[config.mk]
export PLATFORM = asap7
export DESIGN_NAME = awgn_sweep_ctrl
export DESIGN_NICKNAME = d
export VERILOG_FILES = /design/src/rtl/awgn_sweep_ctrl.sv
export SDC_FILE = /design/constraint.sdc
export NUM_CORES = 1
export LEC_CHECK = 0
export BUFFER_PORTS_ARGS = -buffer_cell BUFx3_ASAP7_75t_R
export CAP_MARGIN = 20
export CORE_MARGIN = 1
export CORE_UTILIZATION = 40
export CORNER = TC
export DETAILED_ROUTE_END_ITERATION = 10
export PLACE_DENSITY_LB_ADDON = 0.15
export SYNTH_ARGS = -nofsm -noshare
export SYNTH_HDL_FRONTEND = slang
export SYNTH_SLANG_ARGS = --single-unit
export TNS_END_PERCENT = 20
[constraint.sdc]
# times in ps, capacitances in fF
create_clock -name clk -period 390 [get_ports clk]
set_input_delay 19.5 -clock clk [delete_from_list [all_inputs] [get_ports clk]]
set_output_delay 19.5 -clock clk [all_outputs]
set_load 1 [all_outputs]
[src/rtl/awgn_sweep_ctrl.sv]
`default_nettype none
// ============================================================================
//  Module   : awgn_sweep_ctrl
//  Purpose  : Runs the AWGN channel block across a sweep of SNR points. For
//             each point the channel is held in reset (LFSR re-seed), exactly
//             FRAME_LEN source symbols are streamed into it, the channel
//             pipeline is drained, and the SNR index advances. Channel outputs
//             are tagged with the SNR index they were generated under.
//  Revision : 1.0  initial release
// ----------------------------------------------------------------------------
//  Ports
//    clk, reset           clock (rising edge), asynchronous active-low reset
//    start, abort         sweep start pulse / synchronous abort (abort wins)
//    src_valid/src_ready  source handshake, src_real/src_imag symbol data
//    ch_reset, ch_read    channel reset (active-high) and input strobe
//    ch_x_real/imag       registered symbol presented to the channel
//    ch_y_real/imag       channel output, passed straight to the consumer
//    snr_sel, sigma       current SNR index and its sigma code
//    y_valid, y_snr       ch_y_* valid qualifier and its SNR tag
//    point_done           one-cycle pulse when a point has fully drained
//    busy, done           sweep in progress / sweep complete
// ============================================================================
module awgn_sweep_ctrl #(
  parameter int BI        = 7,
  parameter int SNR_MIN   = 0,
  parameter int SNR_MAX   = 9,
  parameter int FRAME_LEN = 320000,
  parameter int CNT_W     = 19,
  parameter int FLUSH_CYC = 4,
  parameter int CH_LAT    = 2
) (
  input  logic          clk,
  input  logic          reset,
  input  logic          start,
  input  logic          abort,
  input  logic          src_valid,
  output logic          src_ready,
  input  logic [BI-1:0] src_real,
  input  logic [BI-1:0] src_imag,
  output logic          ch_reset,
  output logic          ch_read,
  output logic [BI-1:0] ch_x_real,
  output logic [BI-1:0] ch_x_imag,
  input  logic [BI-1:0] ch_y_real,
  input  logic [BI-1:0] ch_y_imag,
  output logic [3:0]    snr_sel,
  output logic [7:0]    sigma,
  output logic          y_valid,
  output logic [3:0]    y_snr,
  output logic          point_done,
  output logic          busy,
  output logic          done
);

  typedef enum logic [2:0] {
    ST_IDLE  = 3'd0,
    ST_FLUSH = 3'd1,
    ST_RUN   = 3'd2,
    ST_DRAIN = 3'd3,
    ST_DONE  = 3'd4
  } state_t;

  localparam int                FLUSH_W      = (FLUSH_CYC > 1) ? $clog2(FLUSH_CYC) : 1;
  localparam logic [FLUSH_W-1:0] C_FLUSH_LAST = FLUSH_W'(FLUSH_CYC - 1);
  localparam logic [FLUSH_W-1:0] C_FLUSH_ONE  = FLUSH_W'(1);
  localparam logic [CNT_W-1:0]   C_FRAME_LEN  = CNT_W'(FRAME_LEN);
  localparam logic [CNT_W-1:0]   C_LAST_SYM   = CNT_W'(FRAME_LEN - 1);
  localparam logic [CNT_W-1:0]   C_CNT_ONE    = CNT_W'(1);
  localparam logic [3:0]         C_SNR_MIN    = 4'(SNR_MIN);
  localparam logic [3:0]         C_SNR_MAX    = 4'(SNR_MAX);

  state_t                     state_q,     state_d;
  logic [FLUSH_W-1:0]         flush_cnt_q, flush_cnt_d;
  logic [CNT_W-1:0]           sym_cnt_q,   sym_cnt_d;
  logic [3:0]                 snr_sel_q,   snr_sel_d;
  logic                       ch_read_q,   ch_read_d;
  logic [BI-1:0]              ch_x_real_q, ch_x_real_d;
  logic [BI-1:0]              ch_x_imag_q, ch_x_imag_d;
  // Valid pipe and its parallel SNR tag pipe, aligned to the channel latency.
  logic [CH_LAT-1:0]          vpipe_q,     vpipe_d;
  logic [CH_LAT-1:0][3:0]     tag_q,       tag_d;
  logic                       beat;

  // The channel data goes straight to the consumer alongside y_valid/y_snr;
  // the controller itself never looks at it.
  logic unused_ch_y;
  assign unused_ch_y = ^{ch_y_real, ch_y_imag};

  // --------------------------------------------------------------------------
  // Next-state and output logic
  // --------------------------------------------------------------------------
  always_comb begin
    state_d     = state_q;
    flush_cnt_d = flush_cnt_q;
    sym_cnt_d   = sym_cnt_q;
    snr_sel_d   = snr_sel_q;
    ch_read_d   = 1'b0;
    ch_x_real_d = ch_x_real_q;
    ch_x_imag_d = ch_x_imag_q;
    src_ready   = 1'b0;
    ch_reset    = 1'b1;
    point_done  = 1'b0;
    busy        = 1'b0;
    done        = 1'b0;
    beat        = 1'b0;

    // Tag pipe shifts the current SNR index alongside the read strobe so each
    // y_valid carries the point it was produced under.
    vpipe_d    = vpipe_q;
    tag_d      = tag_q;
    vpipe_d[0] = ch_read_q;
    tag_d[0]   = snr_sel_q;
    for (int i = CH_LAT - 1; i > 0; i--) begin
      vpipe_d[i] = vpipe_q[i-1];
      tag_d[i]   = tag_q[i-1];
    end

    case (state_q)
      ST_IDLE: begin
        if (start) begin
          snr_sel_d   = C_SNR_MIN;
          flush_cnt_d = '0;
          state_d     = ST_FLUSH;
        end
      end

      ST_FLUSH: begin
        busy        = 1'b1;
        flush_cnt_d = flush_cnt_q + C_FLUSH_ONE;
        if (flush_cnt_q == C_FLUSH_LAST) begin
          sym_cnt_d = '0;
          state_d   = ST_RUN;
        end
      end

      ST_RUN: begin
        busy     = 1'b1;
        ch_reset = 1'b0;
        // Abort removes ready in its own cycle so no beat is taken that the
        // channel would then never see.
        src_ready = (sym_cnt_q < C_FRAME_LEN) && !abort;
        beat      = src_valid && src_ready;
        if (beat) begin
          ch_read_d   = 1'b1;
          ch_x_real_d = src_real;
          ch_x_imag_d = src_imag;
          sym_cnt_d   = sym_cnt_q + C_CNT_ONE;
          if (sym_cnt_q == C_LAST_SYM) begin
            state_d = ST_DRAIN;
          end
        end
      end

      ST_DRAIN: begin
        busy     = 1'b1;
        ch_reset = 1'b0;
        // Empty means the strobe register and every pipe stage are clear,
        // i.e. the final y_valid has already been presented.
        if (!ch_read_q && (vpipe_q == '0)) begin
          point_done = !abort;
          if (snr_sel_q == C_SNR_MAX) begin
            state_d = ST_DONE;
          end else begin
            snr_sel_d   = snr_sel_q + 4'd1;
            flush_cnt_d = '0;
            state_d     = ST_FLUSH;
          end
        end
      end

      ST_DONE: begin
        done = 1'b1;
        if (start) begin
          snr_sel_d   = C_SNR_MIN;
          flush_cnt_d = '0;
          state_d     = ST_FLUSH;
        end
      end

      default: begin
        state_d = ST_IDLE;
      end
    endcase

    if (abort) begin
      state_d   = ST_IDLE;
      snr_sel_d = snr_sel_q;
      ch_read_d = 1'b0;
      vpipe_d   = '0;
      tag_d     = '0;
    end
  end

  // --------------------------------------------------------------------------
  // State registers
  // --------------------------------------------------------------------------
  always_ff @(posedge clk or negedge reset) begin
    if (!reset) begin
      state_q     <= ST_IDLE;
      flush_cnt_q <= '0;
      sym_cnt_q   <= '0;
      snr_sel_q   <= C_SNR_MIN;
      ch_read_q   <= 1'b0;
      ch_x_real_q <= '0;
      ch_x_imag_q <= '0;
      vpipe_q     <= '0;
      tag_q       <= '0;
    end else begin
      state_q     <= state_d;
      flush_cnt_q <= flush_cnt_d;
      sym_cnt_q   <= sym_cnt_d;
      snr_sel_q   <= snr_sel_d;
      ch_read_q   <= ch_read_d;
      ch_x_real_q <= ch_x_real_d;
      ch_x_imag_q <= ch_x_imag_d;
      vpipe_q     <= vpipe_d;
      tag_q       <= tag_d;
    end
  end

  // --------------------------------------------------------------------------
  // Sigma code per SNR index (roughly a 1 dB step in noise amplitude)
  // --------------------------------------------------------------------------
  always_comb begin
    sigma = 8'd64;
    case (snr_sel_q)
      4'd0:    sigma = 8'd180;
      4'd1:    sigma = 8'd161;
      4'd2:    sigma = 8'd143;
      4'd3:    sigma = 8'd128;
      4'd4:    sigma = 8'd114;
      4'd5:    sigma = 8'd102;
      4'd6:    sigma = 8'd90;
      4'd7:    sigma = 8'd81;
      4'd8:    sigma = 8'd72;
      default: sigma = 8'd64;
    endcase
  end

  assign snr_sel   = snr_sel_q;
  assign ch_read   = ch_read_q;
  assign ch_x_real = ch_x_real_q;
  assign ch_x_imag = ch_x_imag_q;
  assign y_valid   = vpipe_q[CH_LAT-1];
  assign y_snr     = tag_q[CH_LAT-1];

endmodule
`default_nettype wire

[asap7_excerpts/config.mk]
# Some lines of asap7/config.mk
# A value set with ?= is a default, which the design's own settings replace.
export DONT_USE_CELLS          = *x1p*_ASAP7* *xp*_ASAP7*
export DONT_USE_CELLS          += SDF* ICG*
export IO_PLACER_H             ?= M4
export IO_PLACER_V             ?= M5
export PLACE_DENSITY ?= 0.60
export MIN_ROUTING_LAYER       ?= M2
export MIN_CLK_ROUTING_LAYER   ?= M4
export MAX_ROUTING_LAYER       ?= M7
[asap7_excerpts/tech.lef]
# Some lines of asap7/lef/asap7_tech_1x_201209.lef
LAYER M2
  TYPE ROUTING ;
  DIRECTION HORIZONTAL ;
  WIDTH 0.018 ;
  PITCH 0.045 0.036 ;
END M2
LAYER M3
  TYPE ROUTING ;
  DIRECTION VERTICAL ;
  PITCH 0.036 ;
  WIDTH 0.018 ;
END M3
LAYER M4
  TYPE ROUTING ;
  DIRECTION HORIZONTAL ;
  PITCH 0.048 ;
  WIDTH 0.024 ;
END M4
LAYER M5
  TYPE ROUTING ;
  DIRECTION VERTICAL ;
  PITCH 0.048 ;
  WIDTH 0.024 ;
END M5
LAYER M6
  TYPE ROUTING ;
  DIRECTION HORIZONTAL ;
  PITCH 0.064 ;
  WIDTH 0.032 ;
END M6
LAYER M7
  TYPE ROUTING ;
  DIRECTION VERTICAL ;
  PITCH 0.064 ;
  WIDTH 0.032 ;
  TYPE ROUTING ;
  DIRECTION VERTICAL ;
END M7
# Some lines of asap7/lef/asap7sc7p5t_28_R_1x_220121a.lef
SITE asap7sc7p5t
  CLASS CORE ;
  SIZE 0.054 BY 0.270 ;
END asap7sc7p5t
[asap7_excerpts/setRC.tcl]
# Some lines of asap7/setRC.tcl
# Resistance in kohm and capacitance in fF, per um of wire. Final timing uses extracted values instead.
set_layer_rc -layer M2 -resistance 4.62311E-02 -capacitance 1.84542E-01
set_layer_rc -layer M3 -resistance 3.63251E-02 -capacitance 1.53955E-01
set_layer_rc -layer M4 -resistance 2.03083E-02 -capacitance 1.89434E-01
set_layer_rc -layer M5 -resistance 1.93005E-02 -capacitance 1.71593E-01
set_layer_rc -layer M6 -resistance 1.18619E-02 -capacitance 1.76146E-01
set_layer_rc -layer M7 -resistance 1.25311E-02 -capacitance 1.47030E-01
set_wire_rc -signal -resistance 3.23151E-02 -capacitance 1.73323E-01
set_wire_rc -clock -resistance 5.13971E-02 -capacitance 1.44549E-01
[asap7_excerpts/cells.lib]
/* Excerpt of the cell library that the flow read, with its values unchanged. It holds, for a
   selection of cell families, the type with the most total area after synthesis (run 1). It also
   covers part of the worst setup path after layout (run 1). Some of that path's arcs have their
   delay table, with only the index points near the path's slews and loads. Of an arc's conditions,
   only those that set its delay on the path are kept. The other tables are samples, cut to their
   first index points. Units and nominal conditions, the same in each file, are given once.
   Everything else is left out. */
/* asap7/lib/NLDM/asap7sc7p5t_AO_RVT_TT_nldm_211120.lib.gz */
library (asap7sc7p5t_AO_RVT_TT_nldm_211120) {
  delay_model : table_lookup;
  capacitive_load_unit (1,ff);
  leakage_power_unit : "1pW";
  time_unit : "1ps";
  voltage_unit : "1V";
  nom_temperature : 25;
  nom_voltage : 0.7;
  operating_conditions (PVT_0P7V_25C) {
    process : 1;
    temperature : 25;
    voltage : 0.7;
  }
  lu_table_template (delay_template_7x7_x1) {
    variable_1 : input_net_transition;
    variable_2 : total_output_net_capacitance;
  }
  cell (AO21x1_ASAP7_75t_R) {
    area : 0.08748;
    pin (Y) {
      direction : output;
      function : "(A1 * A2) + (B)";
      timing () {
        related_pin : "B";
        timing_sense : positive_unate;
        timing_type : combinational;
        when : "(!A1 * A2)";
        cell_rise (delay_template_7x7_x1) {
          index_1 ("10, 20");
          index_2 ("0.72, 1.44");
          values ( \
            "15.5146, 18.6053", \
            "18.483, 21.5831" \
          );
        }
      }
    }
    pin (A1) {
      direction : input;
      capacitance : 0.556025;
    }
    pin (A2) {
      direction : input;
      capacitance : 0.57002;
    }
    pin (B) {
      direction : input;
      capacitance : 0.570737;
    }
  }
}
/* asap7/lib/NLDM/asap7sc7p5t_INVBUF_RVT_TT_nldm_220122.lib.gz */
library (asap7sc7p5t_INVBUF_RVT_TT_nldm_211120) {
  lu_table_template (delay_template_7x7_x1) {
    variable_1 : input_net_transition;
    variable_2 : total_output_net_capacitance;
  }
  cell (INVx1_ASAP7_75t_R) {
    area : 0.04374;
    leakage_power () {
      value : 51.1588;
    }
    pin (Y) {
      direction : output;
      function : "!A";
    }
    pin (A) {
      direction : input;
      capacitance : 0.619928;
    }
  }
  cell (INVx2_ASAP7_75t_R) {
    area : 0.05832;
    pin (Y) {
      direction : output;
      function : "!A";
      timing () {
        related_pin : "A";
        timing_sense : negative_unate;
        timing_type : combinational;
        cell_rise (delay_template_7x7_x1) {
          index_1 ("20, 40, 80, 160");
          index_2 ("11.52, 23.04");
          values ( \
            "32.1129, 54.7735", \
            "39.6002, 62.1793", \
            "53.869, 77.4781", \
            "74.0819, 105.708" \
          );
        }
      }
    }
    pin (A) {
      direction : input;
      capacitance : 1.19281;
    }
  }
}
/* asap7/lib/NLDM/asap7sc7p5t_SEQ_RVT_TT_nldm_220123.lib */
library (asap7sc7p5t_SEQ_RVT_TT_nldm_220123) {
  lu_table_template (delay_template_7x7) {
    variable_1 : input_net_transition;
    variable_2 : total_output_net_capacitance;
  }
  power_lut_template (passive_power_template_7x1) {
    variable_1 : input_transition_time;
  }
  cell (DFFASRHQNx1_ASAP7_75t_R) {
    area : 0.37908;
    leakage_power () {
      value : 288.555;
    }
    pin (QN) {
      direction : output;
      function : "IQN";
      timing () {
        related_pin : "CLK";
        timing_sense : non_unate;
        timing_type : rising_edge;
        cell_rise (delay_template_7x7) {
          index_1 ("20, 40");
          index_2 ("2.88, 5.76, 11.52");
          values ( \
            "70.0939, 84.197, 108.496", \
            "75.668, 89.7751, 114.05" \
          );
        }
      }
    }
    pin (CLK) {
      direction : input;
      capacitance : 0.462899;
      internal_power () {
        when : "(!D * !RESETN * !SETN * !QN)";
        rise_power (passive_power_template_7x1) {
          index_1 ("5, 10, 20");
          values ( \
            "0.267014, 0.264108, 0.259228" \
          );
        }
      }
    }
    pin (D) {
      direction : input;
      capacitance : 0.561679;
    }
    pin (RESETN) {
      direction : input;
      capacitance : 0.73979;
    }
    pin (SETN) {
      direction : input;
      capacitance : 1.07945;
    }
    ff (IQN,IQNN) {
      clear : "!SETN";
      clocked_on : "CLK";
      next_state : "!D";
      preset : "!RESETN";
    }
  }
}
/* asap7/lib/NLDM/asap7sc7p5t_SIMPLE_RVT_TT_nldm_211120.lib.gz */
library (asap7sc7p5t_SIMPLE_RVT_TT_nldm_211120) {
  lu_table_template (delay_template_7x7_x1) {
    variable_1 : input_net_transition;
    variable_2 : total_output_net_capacitance;
  }
  power_lut_template (power_template_7x7_x1) {
    variable_1 : input_transition_time;
    variable_2 : total_output_net_capacitance;
  }
  cell (NAND3x2_ASAP7_75t_R) {
    area : 0.2916;
    pin (Y) {
      direction : output;
      function : "(!A) + (!B) + (!C)";
      timing () {
        related_pin : "B";
        timing_sense : negative_unate;
        timing_type : combinational;
        cell_fall (delay_template_7x7_x1) {
          index_1 ("80, 160, 320");
          index_2 ("11.52, 23.04, 46.08");
          values ( \
            "39.271, 57.4048, 90.0828", \
            "49.735, 72.2032, 108.975", \
            "61.2643, 91.8856, 137.611" \
          );
        }
      }
    }
    pin (A) {
      direction : input;
      capacitance : 2.64384;
    }
    pin (B) {
      direction : input;
      capacitance : 2.58437;
    }
    pin (C) {
      direction : input;
      capacitance : 2.38467;
    }
  }
  cell (NOR2x1_ASAP7_75t_R) {
    area : 0.08748;
    leakage_power () {
      value : 82.0628;
    }
    pin (Y) {
      direction : output;
      function : "(!A * !B)";
      internal_power () {
        related_pin : "B";
        rise_power (power_template_7x7_x1) {
          index_1 ("5, 10");
          index_2 ("0.72, 1.44, 2.88");
          values ( \
            "0.228081, 0.232551, 0.235763", \
            "0.22085, 0.227728, 0.229636" \
          );
        }
      }
    }
    pin (A) {
      direction : input;
      capacitance : 1.00136;
    }
    pin (B) {
      direction : input;
      capacitance : 1.01718;
    }
  }
}
Word-level counts from Yosys, hierarchy flattened
Memories as Yosys holds them, arrays and structs flattened.
Cells that the tools add are included.
Widths: inputs -> output; s select.
{ "classes": {"addsub": 3, "n_mul": 0, "n_div": 0, "n_lt_le_gt_ge": 1, "n_eq_ne": 17, "n_shift": 0, "mux": 30, "n_bitwise": 1, "reduce_logical": 18} }
{ "ops": {"columns": ["cell", "n"], "rows": [
  ["$mux 19", 2],
  ["$pmux 19 s2", 1],
  ["$mux 3", 7],
  ["$add 19x1->19 const B", 1],
  ["$eq 19x19->1 const B", 1],
  ["$lt 19x19->1 const B", 1],
  ["$mux 4", 3],
  ["$ne 3x3->1 const B", 4],
  ["$pmux 3 s4", 1],
  ["$reduce_and 5->1", 2],
  ["$mux 1", 9],
  ["$mux 2", 4],
  ["$mux 8", 1],
  ["$ne 2x2->1 const B", 4],
  ["$pmux 4 s2", 1],
  ["$eq 3x2->1 const B", 2],
  ["$pmux 2 s3", 1],
  ["$add 4x1->4 const B", 1],
  ["$eq 4x4->1 const B", 1],
  ["$reduce_and 4->1", 1],
  ["$reduce_bool 2->1", 2],
  ["$reduce_or 2->1", 2],
  ["$eq 3x1->1 const B", 1],
  ["$eq 3x3->1 const B", 1],
  ["13 further kinds", 16]
]} }
{ "totals": {"ff_bits": 53, "latchBits": 0, "mem_bits_rw": 0, "romBits": 128, "output_inout_bits": 37, "wordCells": 81, "mem_count": 1} }
{ "mem_list": {"columns": ["name", "depth", "width", "read_ports", "rd_clocked_by_memory_dff", "write_ports", "line", "rtl"], "rows": [
  ["(no name shown)", 16, 8, 1, 0, 0, "226", "case (snr_sel_q)"]
]} }

Logic depth before layout (Yosys ltp)
Gate-level depths: netlist (run 1).
{ "depth": {"depth_word": 6, "mapped_depth": 8, "mapped_depth_nobuf": 6} }

Least setup slack after synthesis (run 1)
Ideal clock, no wire load.
{ "synth_timing": {"path_kind": "reg-to-reg", "start": "reg sym_cnt_q[0]", "end": "reg sym_cnt_q[18]", "setup_ps": 25.4, "arrival_time_ps": 298.1, "slack_ps": 66.5, "path_stages_with_launch": 9, "n_path_buf": 3, "synth_period_minus_slack_ps": 323.5, "path_cell_list": "DFFASRHQNx1 BUFx6f OR5x1 BUFx6f OR4x1 BUFx6f OR3x2 OR4x1 AOI21x1"} }
{ "synth_between": {"elab_chain_len": 5} }
{ "synth_lines": {"columns": ["element", "line", "rtl"], "rows": [
  ["from (decl)", "74", "logic [CNT_W-1:0] sym_cnt_q, sym_cnt_d;"],
  ["from (signal assigned)", "211", "sym_cnt_q <= sym_cnt_d;"],
  ["$lt 19x19->1", "141", "src_ready = (sym_cnt_q < C_FRAME_LEN) && !abort;"],
  ["$logic_and 1x1->1", "141", null],
  ["$logic_and 1x1->1", "142", "beat = src_valid && src_ready;"],
  ["$ne 2x2->1 (no line)", null, null],
  ["$reduce_and 3->1 (no line)", null, null]
]} }
Parallel ways exist; a longest one is shown, timed or not. The select of a mux whose other input is x is not followed.
A chain may end at the register's enable or synchronous reset.

Final worst setup path (run 1)
{ "layout_timing": {"start": "reg state_q[2]", "end": "reg ch_x_real_q[6] (netlist: ch_x_real[6])"} }
{ "layout_between": {"elab_chain_len": 2} }
{ "layout_lines": {"columns": ["element", "line", "rtl"], "rows": [
  ["from (decl)", "72", "state_t state_q, state_d;"],
  ["from (signal assigned)", "209", "state_q <= state_d;"],
  ["$eq 3x2->1", "118", "case (state_q)"],
  ["$reduce_and 2->1 (no line)", null, null],
  ["to (signal assigned)", "214", "ch_x_real_q <= ch_x_real_d;"],
  ["to (decl)", "77", "logic [BI-1:0] ch_x_real_q, ch_x_real_d;"]
]} }
No other way between the ends.

Use of the excerpt's cells after synthesis (run 1)
{ "synth_cell_usage": {"columns": ["cell_type", "n", "area_um2"], "rows": [
  ["DFFASRHQNx1", 53, 20.091],
  ["NOR2x1", 26, 2.274],
  ["INVx1", 49, 2.143],
  ["AO21x1", 24, 2.100],
  ["NAND3x2", 1, 0.292],
  ["INVx2", 1, 0.058],
  ["other types (28)", 186, 18.619],
  ["all cells", 340, 45.577]
]} }

Worst setup path after layout (run 1), arc by arc
With extracted wires. A load is pins plus wire; the timer also models wire resistance, so a delay can differ from the table's value at that load.
{ "layout_launch": {"path_kind": "reg-to-reg", "launch_clock_arrival_ps": 58.7} }
{ "layout_path_arcs": {"columns": ["cell_type", "pins", "edges", "wire_delay_in_ps", "input_slew_ps", "load_cap_fF", "cell_delay_ps", "t_out_ps"], "rows": [
  ["DFFASRHQNx1", "CLK->QN", "rise->rise", 0.0, 29.3, 9.43, 101.5, 160.2],
  ["AND3x1", "A->Y", "rise->rise", 0.4, 98.3, 9.41, 76.2, 236.7],
  ["NAND3x2", "B->Y", "rise->fall", 0.6, 92.1, 17.73, 48.6, 285.9],
  ["INVx2", "A->Y", "fall->rise", 1.3, 76.8, 15.64, 59.7, 346.9],
  ["AND2x2", "B->Y", "rise->rise", 3.5, 85.3, 0.64, 34.4, 384.9],
  ["AO21x1", "B->Y", "rise->rise", 0.0, 10.8, 0.98, 16.8, 401.8]
]} }
{ "layout_path_end": {"arrival_time_ps": 401.9, "t_required_ps": 432.3, "slack_ps": 30.4} }

==> results of run 1 <==
## logic make-up after synthesis
kind of cell	Yosys count	share of synthesized area [%]
and+or+nand+nor	129	27.2
buffers and inverters	80	10.2
AOI/OAI and AO/OA	76	18.1
DFF	53	44.1
xor gates and xnor gates	1	0.352
other	1	0.0960
## cells in the mapped netlist, drive strengths merged
library cell | count | share of area (%)
DFFASRHQN | 53 | 44
INV | 50 | 4.8
BUF | 30 | 5.4
NOR2 | 26 | 5.0
AO21 | 24 | 4.6
AND2 | 21 | 4.0
OR3 | 17 | 3.3
NAND2 | 14 | 2.7
OA211 | 13 | 3.3
AND3 | 12 | 2.3
OA21 | 12 | 2.7
OAI21 | 11 | 2.8
OR4 | 10 | 2.3
OR2 | 8 | 1.6
AND5 | 7 | 1.8
AOI21 | 7 | 1.8
AND4 | 5 | 1.1
OAI22 | 4 | 1.3
OR5 | 4 | 1.0
NAND3 | 3 | 1.3
AOI22 | 2 | 0.64
NOR3 | 2 | 0.70
AO22 | 1 | 0.29
AO32 | 1 | 0.26
AOI211 | 1 | 0.38
TIEHI | 1 | 0.096
XOR2 | 1 | 0.35
## tightest hold or removal path, cell delays in order
cell and delay (ps):
BUFx2_ASAP7_75t_R 13, BUFx3_ASAP7_75t_R 30, NOR2x1_ASAP7_75t_R 15
## flip-flops by register name, summed over array words and instances (netlist names)
signal / count
ch_x_imag: 7
y_snr: 4
ch_read: 1
snr_sel: 4
flush_cnt_q: 2
vpipe_q: 2
ch_x_real: 7
sym_cnt_q: 19
tag_q: 4
state_q: 3
## worst min path at each step
stage	from	end	slack, ps	cells after the start
5_1_grt	src_imag[3]	ch_x_imag[3]	3	4
3_5_place_dp	reset	ch_x_imag[3]	50	1
2_1_floorplan	reset	ch_read	-2	0
6_report	abort	tag_q[2]	5	3
3_3_place_gp	tag_q[2]	y_snr[2]	49	1
4_1_cts	abort	y_snr[0]	2	3
## layout make-up
cell class / count / area, µm²
multi-input cells: 206 / 20.8
fillers: 597 / 56.8
well taps: 78 / 2.27
clock inverters: 2 / 0.175
inverters: 50 / 2.20
repair buffers: 80 / 6.79
clock buffers: 6 / 0.583
flip-flops and latches: 53 / 20.1
tie cells: 53 / 2.32
## repair_timing
item | CTS | global route
hold buffers | 18 | 0
resized for setup | 0 | 0
setup buffers | 0 | 0
hold endpoints to repair | 77 | 0
endpoints found under the setup margin | 0 | 0
## routing by layer
| metal | vias to the layer above | part of all wire [%] | global-route usage, % |
|---|---|---|---|
| M1 | 1298 | - | - |
| M2 | 1856 | 43 | 16.4 |
| M3 | 151 | 48 | 12.8 |
| M4 | 31 | 6.6 | 1.69 |
| M5 | 0 | 2.7 | 1.90 |
| M6 | 0 | 0 | 0 |
| M7 | - | 0 | 0 |
## where the power goes
part | total, mW | internal (mW) | switching, mW
registers | 0.200 | 0.166 | 0.0338
logic | 0.310 | 0.151 | 0.159
clock network | 0.0819 | 0.0285 | 0.0534
## stage by stage
stage	hold slack [ps]	setup slack (ps)
after floorplan	-1.66	66.5
after global placement	49.5	36.2
after detailed placement	49.8	33.1
after CTS	2.01	28.8
after global routing	3.42	17.1
final	4.69	30.4
==> results.py, run 1 <==
metrics = {
    "routing": {
        "wl_m3_um": 423,
        "post_drt_wl_per_cell_um": 1.67,
        "drt_first_iter_violations": 76,
        "dr_wl_m4_um": 58,
        "dr.pass1.iters": 4,
        "vias_per_cell": 6.32,
        "drc": 0,
        "detail_route.wirelength.m2_um": 374,
        "route.vias.total": 3336,
        "finalWirelength_um": 880,
        "postRouteAntennaNets": 0,
    },
    "clocking": {
        "worst_setup_hold_path_clk_slew_ps": 29,
        "cts_sinks": 53,
        "clk_path_buf_depth": 2,
        "clock_tree.htree_level_count": 2,
        "root_buffer": "BUFx4_ASAP7_75t_R",
        "tritoncts_buffer_count": 5,
        "clock_insertion_delay_at_the_later_pin_of_the_skew_report_ps": 59,
        "tritoncts_clock_tree": "built",
    },
    "cells_and_area": {
        "area_growth_synth_to_finish_pct": 21.1,
        "drive_above_1_share_pct": 32.7,
        "mostFrequentLayoutCell": "BUFx3_ASAP7_75t_R",
        "diodes": 0,
        "utilization_pct": 49.3,
        "layout.cells.most_common_list": "BUFx3_ASAP7_75t_R, DFFASRHQNx1_ASAP7_75t_R, TIEHIx1_ASAP7_75t_R, INVx1_ASAP7_75t_R, NOR2x1_ASAP7_75t_R",
        "final_cells": 528,
        "final_area_um2": 55.2,
        "total_nets_final": 482,
    },
    "power_and_ir_drop": {
        "peak_supply_drop_v": 0.00399,
        "power.leakage_nw": 43.2,
        "power.density_nw_per_um2": 10700,
        "power_uw": 592,
    },
    "setup_path": {
        "crit_arrival_ps": 402,
        "crit_required_ps": 432,
        "crit_path_cell_trace": "AND3x1 > NAND3x2 > INVx2 > AND2x2 > AO21x1",
        "critical-path-top-delay-family": "simple AND/OR/NAND/NOR gates",
        "crit_fanout": 24,
        "worstSetupEndpoint": "ch_x_real[6]",
        "r2r_slack_ps": 30,
        "worst-r2r-cell-count": 5,
        "critPathLaunchType": "register",
        "cp.depth": 5,
        "critical_setup_path_class": "register to register",
        "critical_path.startpoint": "state_q[2]",
        "critPathCaptureType": "register",
        "critical_path.reg2reg.endpoint": "ch_x_real[6]",
        "critical_path.max_stage_delay_ps": 102,
        "crit_buf_inv": 1,
        "slowest_stage_cell_cp": "DFFASRHQNx1_ASAP7_75t_R",
        "regToRegStartpoint": "state_q[2]",
    },
    "job": {
        "drv.max_cap_violation_count": 0,
    },
    "grt": {
        "number_of_global_route_vias_before_repair": 2989,
        "grt.total_usage_pct": 6.68,
        "gr-total-overflow": 0,
        "grt_max_degree": 51,
        "grt_pass1_wl_um": 1440,
    },
    "timing": {
        "clock.fmax_ghz": 2.78,
        "setup_viol_count_final": 0,
        "layout_worst_path_cycle_share_pct": 92.2,
        "maxSlewHeadroom_pct": 49.2,
        "final.min_clock_period_ps": 360,
        "rsz0062_at_grt": "false",
        "finalSetupTns_ps": 0,
        "timing.clock.skew_ps": 3.88,
        "slew_viol_final": 0,
        "worst-slew-pin-transition_ps": 162,
        "final_hold_violation_count": 0,
    },
    "placed_design": {
        "dp_cells": 502,
        "routabilityCongestion": 0.509,
        "dpl_wire_length_um": 600,
        "placed_area_um2": 53.1,
        "buffer_ports.inserted": 55,
    },
    "synthesis": {
        "netlist_area_before_placement_um2": 45.6,
        "number_of_instances_in_the_synthesized_netlist": 340,
        "yosysSeqAreaShare_pct": 44.1,
        "yosys.cell_types.count": 34,
        "synth.ff_latch_count": 53,
        "synth.avg_cell_area_um2": 0.134,
        "synth_warnings": 1,
    },
    "floorplan": {
        "floorplan.rows": 39,
        "full_die_area_um2": 161,
        "die_width_um": 12.7,
        "pin_count": 70,
        "initial_core_utilization_pct": 40.7,
        "chipHeight_um": 12.7,
        "core_area_um2": 112,
    },
    "min_path": {
        "hold_path.class": "primary input to register",
    },
    "run_status": {
        "status": "finished, final reports clean",
    },
}
(Power assumes the default switching activity.)
==> run 2, diff against run 1 <==
- CELL_PAD_IN_SITES_DETAIL_PLACEMENT: not set -> 1
- CELL_PAD_IN_SITES_GLOBAL_PLACEMENT: not set -> 2
- CORE_UTILIZATION: 40 -> 36
- RECOVER_POWER: not set -> 100
==> run 2 against run 1 <==
Setup slack improved by 21 ps. Clock power increased by 1%. Worst hold slack got worse by 1.5 ps. Routed wire length increased by 9.0%. Sequential cell count unchanged. Critical path type unchanged. Largest cell class unchanged.
==> results.py, run 2 (synthesis gave the netlist of run 1 again) <==
metrics = {
    "clocking": {
        "cts_hold_repair.buffers": 17,
        "clock_tree.htree_level_count": 2,
        "tritoncts_clock_tree": "built",
        "worst_setup_hold_path_clk_slew_ps": 32,
        "tritoncts_buffer_count": 5,
        "cts_sinks": 53,
        "clock_insertion_delay_at_the_later_pin_of_the_skew_report_ps": 61,
        "cts_post_setup_buffers_inserted": 0,
        "clk_path_buf_depth": 2,
        "ctsResizeCount": 0,
        "root_buffer": "BUFx4_ASAP7_75t_R",
    },
    "setup_path": {
        "critPathCaptureType": "register",
        "regToRegStartpoint": "state_q[1]",
        "critPathLaunchType": "register",
        "r2r_slack_ps": 51,
        "crit_arrival_ps": 379,
        "worst-r2r-cell-count": 7,
        "crit_fanout": 18,
        "critical_setup_path_class": "register to register",
        "critical_path.reg2reg.endpoint": "sym_cnt_q[2]",
        "crit_required_ps": 430,
    },
    "timing": {
        "final.min_clock_period_ps": 339,
        "maxSlewHeadroom_pct": 24.5,
        "timing.clock.skew_ps": 5.17,
        "setup_viol_count_final": 0,
        "rsz0062_at_grt": "false",
        "clock.fmax_ghz": 2.95,
        "final_hold_violation_count": 0,
        "worst-slew-pin-transition_ps": 242,
        "slew_viol_final": 0,
        "layout_worst_path_cycle_share_pct": 86.8,
        "finalSetupTns_ps": 0,
    },
    "placed_design": {
        "buffer_ports.inserted": 55,
        "dpl_wire_length_um": 664,
        "dp_cells": 513,
        "routabilityCongestion": 0.512,
    },
    "cells_and_area": {
        "diodes": 0,
        "area_growth_synth_to_finish_pct": 21.3,
        "drive_above_1_share_pct": 33.7,
        "regMostFlops": "sym_cnt_q",
        "final_cells": 539,
        "layout.cells.most_common_list": "BUFx2_ASAP7_75t_R, DFFASRHQNx1_ASAP7_75t_R, TIEHIx1_ASAP7_75t_R, INVx1_ASAP7_75t_R, BUFx3_ASAP7_75t_R",
        "total_nets_final": 489,
        "largest_reg_flops": 19,
        "mostFrequentLayoutCell": "BUFx2_ASAP7_75t_R",
    },
    "job": {
        "drv.max_cap_violation_count": 0,
    },
    "min_path": {
        "hold_path.class": "primary input to register",
        "timing.hold.worst_endpoint": "tag_q[2]",
        "whs_path_depth": 3,
        "hold_start": "abort",
    },
    "power_and_ir_drop": {
        "power.leakage_nw": 42.1,
        "power.density_nw_per_um2": 10600,
        "peak_supply_drop_v": 0.00425,
    },
    "routing": {
        "route.vias.total": 3368,
        "dr.pass1.iters": 4,
        "drt_first_iter_violations": 81,
        "postRouteAntennaNets": 0,
        "drc": 0,
        "dr_wl_m4_um": 34,
        "highest_layer": "M5",
        "finalWirelength_um": 959,
        "detail_route.wirelength.m2_um": 434,
        "post_drt_wl_per_cell_um": 1.78,
        "wl_m3_um": 465,
        "vias_per_cell": 6.25,
    },
    "floorplan": {
        "chipHeight_um": 13.3,
        "core_area_um2": 124,
        "die_width_um": 13.3,
        "pin_count": 70,
        "full_die_area_um2": 176,
        "floorplan.rows": 41,
        "initial_core_utilization_pct": 36.8,
    },
    "grt": {
        "number_of_global_route_vias_before_repair": 3223,
        "grt_pass1_wl_um": 1580,
        "gr-total-overflow": 0,
        "grt_max_degree": 54,
        "grt.total_usage_pct": 6.76,
    },
    "run_status": {
        "status": "finished, final reports clean",
    },
}
-- run 2: worst max path at each step --
stage	startpoint	endpoint	slack, ps	depth (start not counted)
2_1_floorplan	sym_cnt_q[0]	sym_cnt_q[18]	67	8
3_3_place_gp	sym_cnt_q[18]	ch_x_real[5]	65	6
3_5_place_dp	sym_cnt_q[18]	ch_x_imag[6]	65	6
4_1_cts	sym_cnt_q[18]	ch_x_imag[6]	60	6
5_1_grt	state_q[1]	sym_cnt_q[2]	39	7
6_report	state_q[1]	sym_cnt_q[2]	51	7
-- run 2: routing by layer --
layer	track usage, %	vias to the layer above
M5	2.07	0
M3	13.3	123
M1	-	1312
M4	1.08	30
M6	0	0
M2	16.6	1903
M7	0	-
-- run 2: where the power goes --
part           leakage [nW]  total [mW]  internal, mW  switching [mW]
Clock                 0.904      0.0831        0.0275          0.0556
Combinational          33.4       0.306         0.142           0.163
Sequential             7.82       0.196         0.166          0.0293
-- run 2: layout make-up --
| cell class | instances | area (µm²) |
|---|---|---|
| tap | 82 | 2.39 |
| clock buffer | 5 | 0.510 |
| inverter | 50 | 2.20 |
| timing repair buffer | 87 | 6.75 |
| sequential | 53 | 20.1 |
| multi-input combinational | 206 | 20.8 |
| clock inverter | 3 | 0.262 |
| tie | 53 | 2.32 |
| fill | 861 | 68.4 |
-- run 2: worst max-delay path, stage by stage, from the launching register on --
cell	delay, ps
DFFASRHQNx1_ASAP7_75t_R	60
BUFx2_ASAP7_75t_R	39
INVx1_ASAP7_75t_R	30
AND3x1_ASAP7_75t_R	42
NAND3x2_ASAP7_75t_R	31
BUFx2_ASAP7_75t_R	52
OA211x2_ASAP7_75t_R	46
OAI22x1_ASAP7_75t_R	13
-- run 2: through the flow --
stage / setup WS (ps) / total power [mW] / cell area [µm²] / util, % / hold WS, ps
after floorplan: 66.5 / 0.441 / 47.9 / - / -1.66
after global placement: 64.7 / 0.515 / 53.9 / 43.5 / 49.5
after detailed placement: 64.6 / 0.517 / 53.9 / 43.5 / 50.1
after CTS: 59.7 / 0.603 / 55.9 / 45.2 / 0.611
after global routing: 39.4 / 0.612 / 55.3 / 44.7 / 1.91
final: 51.4 / 0.584 / 55.3 / 44.7 / 3.14
==> run 3, diff against run 2 <==
- CELL_PAD_IN_SITES_DETAIL_PLACEMENT: 1 -> 0
- CELL_PAD_IN_SITES_GLOBAL_PLACEMENT: 2 -> 1
- CORE_UTILIZATION: 36 -> 40
- GPL_ROUTABILITY_DRIVEN: not set -> 0
==> run 3 against run 2 <==
Via count is 1.6% lower. Register-to-register slack better by 5 ps. Highest routed layer unchanged. Clock power is 2% higher. Combinational power is 3% lower.
==> results.py, run 3 (synthesis gave the netlist of run 1 again) <==
metrics = {
    "setup_path": {
        "critPathLaunchType": "register",
        "worst-r2r-cell-count": 6,
        "crit_arrival_ps": 375,
        "critical_setup_path_class": "register to register",
        "critPathCaptureType": "register",
        "regToRegStartpoint": "sym_cnt_q[9]",
        "crit_required_ps": 432,
        "crit_fanout": 19,
        "critical_path.startpoint": "sym_cnt_q[9]",
    },
    "grt": {
        "number_of_global_route_vias_before_repair": 2986,
        "grt_pass1_wl_um": 1430,
        "grt.total_usage_pct": 6.68,
        "gr-total-overflow": 0,
        "grt_max_degree": 54,
    },
    "routing": {
        "drc": 0,
        "finalWirelength_um": 869,
        "dr_wl_m4_um": 52,
        "vias_per_cell": 6.26,
        "post_drt_wl_per_cell_um": 1.64,
        "postRouteAntennaNets": 0,
        "drt_first_iter_violations": 73,
        "route.vias.total": 3314,
        "detail_route.wirelength.m2_um": 377,
        "wl_m3_um": 416,
        "highest_layer": "M5",
        "dr.pass1.iters": 3,
    },
    "cells_and_area": {
        "diodes": 0,
        "mostFrequentLayoutCell": "BUFx2_ASAP7_75t_R",
        "largest_reg_flops": 19,
        "regMostFlops": "sym_cnt_q",
        "total_nets_final": 484,
        "drive_above_1_share_pct": 32.6,
        "layout.cells.most_common_list": "BUFx2_ASAP7_75t_R, DFFASRHQNx1_ASAP7_75t_R, TIEHIx1_ASAP7_75t_R, INVx1_ASAP7_75t_R, BUFx3_ASAP7_75t_R",
        "final_cells": 529,
        "layout.filler_cells": 635,
        "area_growth_synth_to_finish_pct": 20.2,
    },
    "placed_design": {
        "dp_cells": 506,
        "dpl_wire_length_um": 609,
        "buffer_ports.inserted": 55,
        "post-place-ws_ps": 66.8,
    },
    "timing": {
        "clock.fmax_ghz": 3.00,
        "timing.clock.skew_ps": 4.07,
        "final.min_clock_period_ps": 334,
        "setup_viol_count_final": 0,
        "final_hold_violation_count": 0,
        "slew_viol_final": 0,
        "layout_worst_path_cycle_share_pct": 85.6,
        "maxSlewHeadroom_pct": 26.5,
        "finalSetupTns_ps": 0,
        "setup_ws_ps": 56.2,
        "worst-slew-pin-transition_ps": 235,
        "hold_slack_ps": 4.30,
        "rsz0062_at_grt": "false",
    },
    "power_and_ir_drop": {
        "power.density_nw_per_um2": 10600,
        "power.leakage_nw": 41.6,
        "peak_supply_drop_v": 0.00348,
    },
    "clocking": {
        "clock_insertion_delay_at_the_later_pin_of_the_skew_report_ps": 59,
        "clock_tree.htree_level_count": 2,
        "cts_sinks": 53,
        "cts_post_setup_buffers_inserted": 0,
        "cts_hold_repair.buffers": 16,
        "ctsResizeCount": 0,
        "tritoncts_buffer_count": 5,
        "root_buffer": "BUFx4_ASAP7_75t_R",
        "tritoncts_clock_tree": "built",
        "worst_setup_hold_path_clk_slew_ps": 28,
        "clk_path_buf_depth": 2,
    },
    "min_path": {
        "whs_path_depth": 3,
        "hold_start": "abort",
        "hold_path.class": "primary input to register",
    },
    "run_status": {
        "status": "finished, final reports clean",
    },
    "job": {
        "drv.max_cap_violation_count": 0,
    },
    "floorplan": {
        "die_width_um": 12.7,
        "floorplan.rows": 39,
        "full_die_area_um2": 161,
        "chipHeight_um": 12.7,
        "core_area_um2": 112,
        "pin_count": 70,
        "initial_core_utilization_pct": 40.7,
    },
}
run 3: power breakdown:
| group | internal [mW] | total [mW] | leakage [nW] | switching, mW |
|---|---|---|---|---|
| clock network | 0.0353 | 0.0844 | 0.981 | 0.0491 |
| logic | 0.140 | 0.296 | 32.8 | 0.155 |
| registers | 0.166 | 0.200 | 7.82 | 0.0339 |
run 3: per-stage QoR:
stage,power (mW),util [%],area [µm²]
after floorplan,0.441,-,47.9
after detailed placement,0.510,47.7,53.4
after global routing,0.609,48.9,54.8
final,0.581,48.9,54.8
after global placement,0.508,47.7,53.4
after CTS,0.597,49.4,55.4
run 3: final timing paths:
kind,slack (ps),to
max in group asynchronous,325,flush_cnt_q[0]
worst max register to register,56,ch_x_imag[5]
min in group asynchronous,18,ch_x_real[4]
worst min register to register,48,y_snr[1]
worst min-delay path,4,y_snr[0]
worst max-delay path,56,ch_x_imag[5]
run 3: area by class of cell:
type | instances | area (µm²) | share of cell area, %
tap | 78 | 2.27 | 4.15
multi-input combinational | 206 | 20.8 | 37.9
sequential | 53 | 20.1 | 36.7
clock inverter | 1 | 0.0729 | 0.133
tie | 53 | 2.32 | 4.23
timing repair buffer | 82 | 6.37 | 11.6
clock buffer | 6 | 0.714 | 1.30
inverter | 50 | 2.19 | 3.99
run 3: critical path, cell delays in order, from the launching register on:
cell and delay (ps):
DFFASRHQNx1_ASAP7_75t_R 86, AND4x1_ASAP7_75t_R 44, OA211x2_ASAP7_75t_R 37, NAND3x2_ASAP7_75t_R 15, INVx1_ASAP7_75t_R 71, AND2x2_ASAP7_75t_R 41, AO21x1_ASAP7_75t_R 18
run 3: per-layer routing:
metal  global-route usage [%]  vias to the layer above
M1                          -                     1301
M2                       16.4                     1826
M3                       12.8                      159
M4                       1.72                       28
M5                       1.95                        0
M6                          0                        0
M7                          0                        -
